**src/rtl/inc_pulse_gen.sv**
```systemverilog
// inc_pulse_gen: synchronizes and debounces a push-button into one-cycle inc pulses with optional auto-repeat
module inc_pulse_gen #(
   parameter int DB_CYCLES     = 4,
   parameter int HOLD_CYCLES   = 16,
   parameter int REPEAT_CYCLES = 8,
   parameter bit REPEAT_EN     = 1'b1,
   parameter int TW            = 16
) (
   input  logic clk,
   input  logic reset_n,
   input  logic btn,
   output logic inc,
   output logic pressed
);
   typedef enum logic [1:0] {IDLE, PRESS_DB, HELD, REL_DB} state_t;
   localparam logic [TW-1:0] DB_L   = TW'(DB_CYCLES);
   localparam logic [TW-1:0] HOLD_L = TW'(HOLD_CYCLES);
   localparam logic [TW-1:0] REP_L  = TW'(REPEAT_CYCLES);
   state_t state, state_n;
   logic s1, btn_s, rep, rep_n, inc_n, pressed_n, db_hit, rpt_hit;
   logic [TW-1:0] db, db_n, db_inc, rpt, rpt_n, rpt_inc;
   assign db_inc  = (db == '1) ? db : db + 1'b1;
   assign rpt_inc = (rpt == '1) ? rpt : rpt + 1'b1;
   assign db_hit  = db_inc >= DB_L;
   // first repeat waits HOLD_CYCLES, later ones REPEAT_CYCLES; !inc keeps pulses from touching
   assign rpt_hit = REPEAT_EN && !inc && (rpt >= (rep ? REP_L : HOLD_L) - 1'b1);
   // two-flop synchronizer for the asynchronous button
   always_ff @(posedge clk or negedge reset_n)
      if (!reset_n) {btn_s, s1} <= 2'b00;
      else {btn_s, s1} <= {s1, btn};
   // debounce / repeat next-state logic; db is always 0 outside the two debounce states
   always_comb begin
      state_n = state;
      db_n    = db;
      rpt_n   = rpt;
      rep_n   = rep;
      inc_n   = 1'b0;
      case (state)
         IDLE, PRESS_DB: begin
            if (!btn_s) begin
               state_n = IDLE;
               db_n    = '0;
            end else if (db_hit) begin
               state_n = HELD;
               db_n    = '0;
               rpt_n   = '0;
               rep_n   = 1'b0;
               inc_n   = 1'b1;
            end else begin
               state_n = PRESS_DB;
               db_n    = db_inc;
            end
         end
         HELD: begin
            if (!btn_s) begin
               state_n = db_hit ? IDLE : REL_DB;
               db_n    = db_hit ? '0 : db_inc;
               rpt_n   = '0;
               rep_n   = 1'b0;
            end else if (rpt_hit) begin
               rpt_n = '0;
               rep_n = 1'b1;
               inc_n = 1'b1;
            end else begin
               rpt_n = rpt_inc;
            end
         end
         REL_DB: begin
            if (btn_s) begin
               state_n = HELD;
               db_n    = '0;
               rpt_n   = '0;
               rep_n   = 1'b0;
            end else begin
               state_n = db_hit ? IDLE : REL_DB;
               db_n    = db_hit ? '0 : db_inc;
            end
         end
         default: begin
            state_n = IDLE;
            db_n    = '0;
            rpt_n   = '0;
            rep_n   = 1'b0;
         end
      endcase
      pressed_n = (state_n == HELD) || (state_n == REL_DB);
   end
   // state, timers and registered outputs
   always_ff @(posedge clk or negedge reset_n)
      if (!reset_n) begin
         state   <= IDLE;
         db      <= '0;
         rpt     <= '0;
         rep     <= 1'b0;
         inc     <= 1'b0;
         pressed <= 1'b0;
      end else begin
         state   <= state_n;
         db      <= db_n;
         rpt     <= rpt_n;
         rep     <= rep_n;
         inc     <= inc_n;
         pressed <= pressed_n;
      end
endmodule

```
**config.mk**
```make
export PLATFORM = asap7
export DESIGN_NAME = inc_pulse_gen
export DESIGN_NICKNAME = d
export VERILOG_FILES = /design/src/rtl/inc_pulse_gen.sv
export SDC_FILE = /design/constraint.sdc
export NUM_CORES = 1
export LEC_CHECK = 0
export BUFFER_PORTS_ARGS = -buffer_cell BUFx2_ASAP7_75t_R
export CORE_AREA = 3 3 10.7 10.1
export CORNER = TC
export DETAILED_ROUTE_END_ITERATION = 6
export DIE_AREA = 0 0 13.7 13.1
export PLACE_DENSITY_LB_ADDON = 0.3
export SLEW_MARGIN = 0
export SYNTH_ARGS = -nofsm -noshare
export SYNTH_HDL_FRONTEND = slang
export SYNTH_SLANG_ARGS = --single-unit
```
**constraint.sdc**
```tcl
# times in ps, capacitances in fF
create_clock -name clk -period 420 [get_ports clk]
set_input_delay 0 -clock clk [delete_from_list [all_inputs] [get_ports clk]]
set_output_delay 0 -clock clk [all_outputs]
set_load 5 [all_outputs]
```
==> run_results.csv, run 1 <==
group,metric,value,unit
yosys,yosysMostFrequentCell,"DFFASRHQNx1",
clocking,clockRootBuffer,"BUFx2",
power,p_leak,0.0159,uW
clocking,ctsHoldBuffers,7,
yosys,synth_area_leader_cell,"DFFASRHQNx1",
global_route,grtUsagem2,5.25,%
route,vias,1430,
route,vias_per_cell,6.44,
global_route,grt_remaining_overflow,0,
sta,maxSlewViolCount,0,
global_route,grt_max_degree,25,
yosys,synth.top_cell.area_share,44.7,%
worst_setup_path,endpoint_kind,"flop",
clocking,cts_resized,0,
finish,finalNetCount,176,
floorplan,core,51.8,um2
floorplan,start_util,39.3,%
clocking,cts_setup_buffers,0,
clocking,path_clk_slew,41,ps
power,powerDensity,7300,nW/um2
global_route,busiest_layer,"M2",
floorplan,die_h,13.1,um
placement,dp_hpwl,251,um
finish,drive_gt1_share,22.1,%
global_route,grt_pass1_wl,595,um
worst_setup_path,startpoint_type,"flop",
yosys,synth_cells,140,
clocking,clockBufferDepth,2,
sta,hold_violations,0,
worst_setup_path,worstPathMaxFanout,19,
floorplan,dieArea,179,um2
route,ant_nets,0,
yosys,ys_ff_latch,24,
placement,gp_congestion,0.502,
sta,layout_min_cycle_time,324,ps
power,p_total,171,uW
finish,fin_util,45.2,%
global_route,grtUsageTotal,2.44,%
sta,max_slew_margin,51.2,%
route,routed_wl,348,um
floorplan,core.rowCount,25,
sta,holdWs,5.47,ps
yosys,synth_common_cells,"DFFASRHQNx1, INVx1, AO21x1",
sta,max_freq,3090,MHz
clocking,htree_levels,1,
finish,instances_no_fill,222,
clocking,cts_buffers,3,
route,initialDrtViolationCount,49,
min_path,hp-class,"in2async",
power,ir_worst_vdd,0.00161,V
sta,setup_tns,0,ps
floorplan,top_level_ports,5,
yosys,synth-async-reset-ratio,100,%
yosys,yosys_warnings,1,
sta,max_slew.worst_pin.slew,156,ps
yosys,synth.avg_cell_area,0.145,um2
yosys,ys_top_cells_by_area,"DFFASRHQNx1, AO21x1, AO221x1, OA21x2, OR4x1",
global_route,grt_use_m4,1.10,%
clocking,cts_sinks,24,
global_route,grt_pass1_vias,1292,
placement,dp_cells,211,
clocking,cts_tree,"done",
sta,setup_viol,0,
finish,syn_to_final_growth,15.0,%
route,firstDrtPassIters,4,
sta,rsz0062_at_grt,"no",
yosys,yosysSeqAreaShare,44.7,%
yosys,synthFlopType,"DFFASRHQNx1",
placement,io_buffer_count,4,
worst_setup_path,worstPathArrival,371,ps
sta,period_share,77.1,%
worst_setup_path,path_class,"reg2reg",
route,wl_m3,175,um
route,wl_m4,29,um
yosys,synth.distinct_cells,30,
finish,diodes,0,
sta,clock-skew-final,5.23,ps
route,drc,0,
clocking,insertion_delay,50,ps
global_route,grtUsagem3,4.93,%
floorplan,die_width,13.7,um
outcome,status,"completed",
route,wl_m2,137,um
job,drv_cap,0,
yosys,syn-cell-area,20.4,um2
worst_setup_path,worstPathRequired,467,ps
route,wl_per_cell,1.57,um
critical path, cell delays in order (launching register included):
cell         delay [ps]
DFFASRHQNx1          80
OR3x1                59
AO211x2              31
OA211x2              62
OA211x2              57
OR3x1                29
cells by family after synthesis:
kind of cell	Yosys count	share of synthesized area, %
other	1	0.215
AOI/OAI and AO/OA	39	22.1
buffers and inverters	24	6.88
and+or+nand+nor	46	21.3
DFF	24	44.7
xor gates and xnor gates	6	4.80
final cells by class:
cell class                 count  area (um2)
fill                         255        28.3
tap                           50        1.46
timing repair buffer          11       0.802
tie                           24        1.05
clock buffer                   4       0.394
inverter                      18       0.802
sequential                    24        9.10
multi-input combinational     91        9.81
power breakdown:
group / switching [uW] / internal [uW]
registers: 9.56 / 55.4
logic: 43.9 / 26.5
clock network: 20.2 / 15.4
final timing paths:
kind	startpoint	endpoint	slack, ps	depth (start not counted)
max	rpt[0]$_DFFE_PN0P_	rpt[10]$_DFFE_PN0P_	96	5
min	reset_n	state[0]$_DFF_PN0_	5	4
max reg2reg	rpt[0]$_DFFE_PN0P_	rpt[10]$_DFFE_PN0P_	96	5
min reg2reg	s1$_DFF_PN0_	btn_s$_DFF_PN0_	46	1
max in group asynchronous	reset_n	rpt[12]$_DFFE_PN0P_	386	4
min in group clk	btn	s1$_DFF_PN0_	11	5
state kept, by name (all words and copies together) (netlist names):
register  flops
rpt          16
btn_s         1
pressed       1
state         1
db            2
inc           1
s1            1
rep           1
layer usage:
| layer | up-vias | part of all wire (%) |
|---|---|---|
| M1 | 534 | - |
| M2 | 824 | 39 |
| M3 | 67 | 50 |
| M4 | 5 | 8.3 |
| M5 | 0 | 1.7 |
| M6 | 0 | 0 |
| M7 | - | 0 |
through the flow:
stage	setup slack [ps]	instance area (um2)
global route	88.3	23.4
detailed placement	104	22.5
floorplan	139	21.4
global placement	109	22.5
finish	96.2	23.4
CTS	98.5	23.4
cells in the final DEF, fill, tap and decap left out, drive strengths merged:
master and instances:
OAI21 5, AO211 1, AND5 1, OA21 8, DFFASRHQN 24, TIEHI 24, NOR3 1, AO21 10
AOI22 1, AND3 4, OR4 8, XOR2 1, OR3 7, AND4 5, XNOR2 5, BUF 15
NAND2 6, NOR2 8, OAI22 1, OR2 1, OA211 3, AOI21 4, AND2 4, INV 18
OR5 1, AO221 6
(Power assumes the default switching activity.)
==> run 2: changes to the inputs <==
clock period = 276 ps   (was 420 ps; I/O delays follow)
==> run 2 against run 1 <==
Effect of this change: critical path depth up 1; hold slack worse by 3.6 ps; sequential power up 43%; non-clock buffer count up 29; sequential share of layout area down 4.4 points; wire length up 10%; via count up 8.4%; critical endpoint is now rpt[1]$_DFFE_PN0P_.
==> run_results.csv, run 2 (synthesis gave the netlist of run 1 again) <==
group,metric,value,unit
outcome,status,"completed",
global_route,grtUsageTotal,2.56,%
floorplan,dieArea,179,um2
sta,setup_tns,0,ps
finish,top_register,"rpt",
route,wl_per_cell,1.52,um
global_route,grt_pass1_vias,1456,
clocking,cts_tree,"done",
sta,setup_viol,0,
sta,layout_min_cycle_time,274,ps
worst_setup_path,crit_buf_inv,1,
finish,multi_input_area,10.2,um2
floorplan,core,51.8,um2
worst_setup_path,slowest_stage,"DFFASRHQNx1",
sta,max_slew_margin,65.7,%
global_route,grt_remaining_overflow,0,
finish,layout_commonest_cell,"BUFx3",
route,ant_nets,0,
finish,syn_to_final_growth,29.7,%
route,vias,1550,
clocking,htree_levels,1,
power,p_switching,123,uW
power,p_int,168,uW
worst_setup_path,worstPathArrival,328,ps
finish,fin_util,51.0,%
min_path,hp-class,"in2async",
route,initialDrtViolationCount,60,
sta,rsz0062_at_grt,"yes",
sta,clock-skew-final,5.33,ps
placement,placed_cell_area,24.7,um2
finish,layout_common_cells,"BUFx3, DFFASRHQNx1, TIEHIx1, INVx1, BUFx2",
worst_setup_path,cpMostUsedCell,"OA211x2",
power,pwr-share-clk,16.0,%
sta,maxSlewViolCount,0,
global_route,grt_max_degree,25,
power,seqPwrFrac,31.9,%
finish,diodes,0,
finish,largest_reg_flops,16,
clocking,path_clk_slew,45,ps
job,drv_cap,0,
clocking,insertion_delay,51,ps
placement,dp_hpwl,285,um
global_route,grt_pass1_wl,630,um
sta,period_share,99.4,%
power,p_leak,0.0217,uW
worst_setup_path,cp_top_family,"compound AO/OA/AOI/OAI gates",
worst_setup_path,max_stage_delay,74,ps
clocking,clockBufferDepth,2,
worst_setup_path,worstPathMaxFanout,7,
clocking,cts_buffers,3,
worst_setup_path,path_class,"reg2reg",
finish,drive_gt1_share,35.1,%
sta,max_freq,3650,MHz
worst_setup_path,endpoint_kind,"flop",
power,powerDensity,11000,nW/um2
power,comb_power_share,52.1,%
sta,hold_violations,0,
finish,final_area,26.4,um2
finish,fillers,274,
route,firstDrtPassIters,2,
route,routed_wl,383,um
sta,max_slew.worst_pin.slew,110,ps
finish,seqCellArea,9.10,um2
power,swShare,42.4,%
finish,finalNetCount,206,
worst_setup_path,worstPathRequired,330,ps
floorplan,start_util,39.3,%
worst_setup_path,startpoint_type,"flop",
power,p_total,291,uW
power,ir_worst_vdd,0.00300,V
worst_setup_path,cp_cell_sequence,"OR3x1 > AO211x2 > OA211x2 > BUFx6f > AO21x1 > OA211x2",
route,drc,0,
floorplan,die_h,13.1,um
clocking,clockRootBuffer,"BUFx2",
finish,largestRegisters,"rpt x16, db x2",
clocking,cts_sinks,24,
route,vias_per_cell,6.15,
floorplan,die_width,13.7,um
floorplan,top_level_ports,5,
floorplan,core.rowCount,25,
placement,gp_congestion,0.505,
placement,io_buffer_count,4,
run 2: final cells by class:
cell class,count,area share [%]
Clock inverter,1,0.276
Multi-Input combinational cell,92,38.6
Timing Repair Buffer,40,13.3
Inverter,18,3.04
Tap cell,50,5.52
Tie cell,24,3.98
Sequential cell,24,34.5
Clock buffer,3,0.829
run 2: worst paths after layout:
kind                                    start                 end  slack [ps]  cells past startpoint
setup reg to reg           rpt[0]$_DFFE_PN0P_  rpt[1]$_DFFE_PN0P_           2                      6
min in group clk                          btn        s1$_DFF_PN0_           8                      5
hold reg to reg                  s1$_DFF_PN0_     btn_s$_DFF_PN0_          46                      1
setup / recovery           rpt[0]$_DFFE_PN0P_  rpt[1]$_DFFE_PN0P_           2                      6
max in group asynchronous             reset_n  rpt[5]$_DFFE_PN0P_         244                      4
hold / removal                        reset_n   db[0]$_DFFE_PN0P_           2                      4
run 2: timing repair:
action,CTS,global route
hold buffers,7,0
setup buffers,0,5
endpoints found under the setup margin,3,12
pin swaps,1,5
gates resized for setup,2,4
hold endpoints to repair,25,0
gates cloned,1,0
run 2: worst register-to-register path: cells and delay by family (launching register included):
family / cells / stage delay (ps)
AOI/OAI and AO/OA: 4 / 132
and+or+nand+nor: 1 / 46
buffers and inverters: 1 / 26
DFF: 1 / 74
run 2: through the flow:
step | hold slack, ps | std cells | worst slack, ps
after detailed placement | 5.59 | 235 | 2.68
after global placement | 5.58 | 235 | 4.35
final | 1.92 | 252 | 1.78
after global routing | 3.97 | 252 | -3.59
after CTS | 2.17 | 247 | -0.909
after floorplan | -21.2 | 163 | -0.665
run 2: power by group through the flow:
stage | Clock, uW | Combinational, uW | Sequential (uW)
5_1_grt | 49.6 | 159 | 93.9
4_1_cts | 46.9 | 140 | 93.3
6_report | 46.5 | 152 | 93.0
3_5_place_dp | 0 | 136 | 96.0
2_1_floorplan | 0 | 102 | 99.4
3_3_place_gp | 0 | 134 | 95.3
run 2: routing by layer:
layer | vias up | track usage, % | wire length [um]
M7 | - | 0 | 0
M1 | 597 | - | -
M2 | 890 | 5.13 | 152
M5 | 0 | 0.734 | 9
M3 | 54 | 5.62 | 204
M4 | 9 | 0.817 | 17
M6 | 0 | 0 | 0
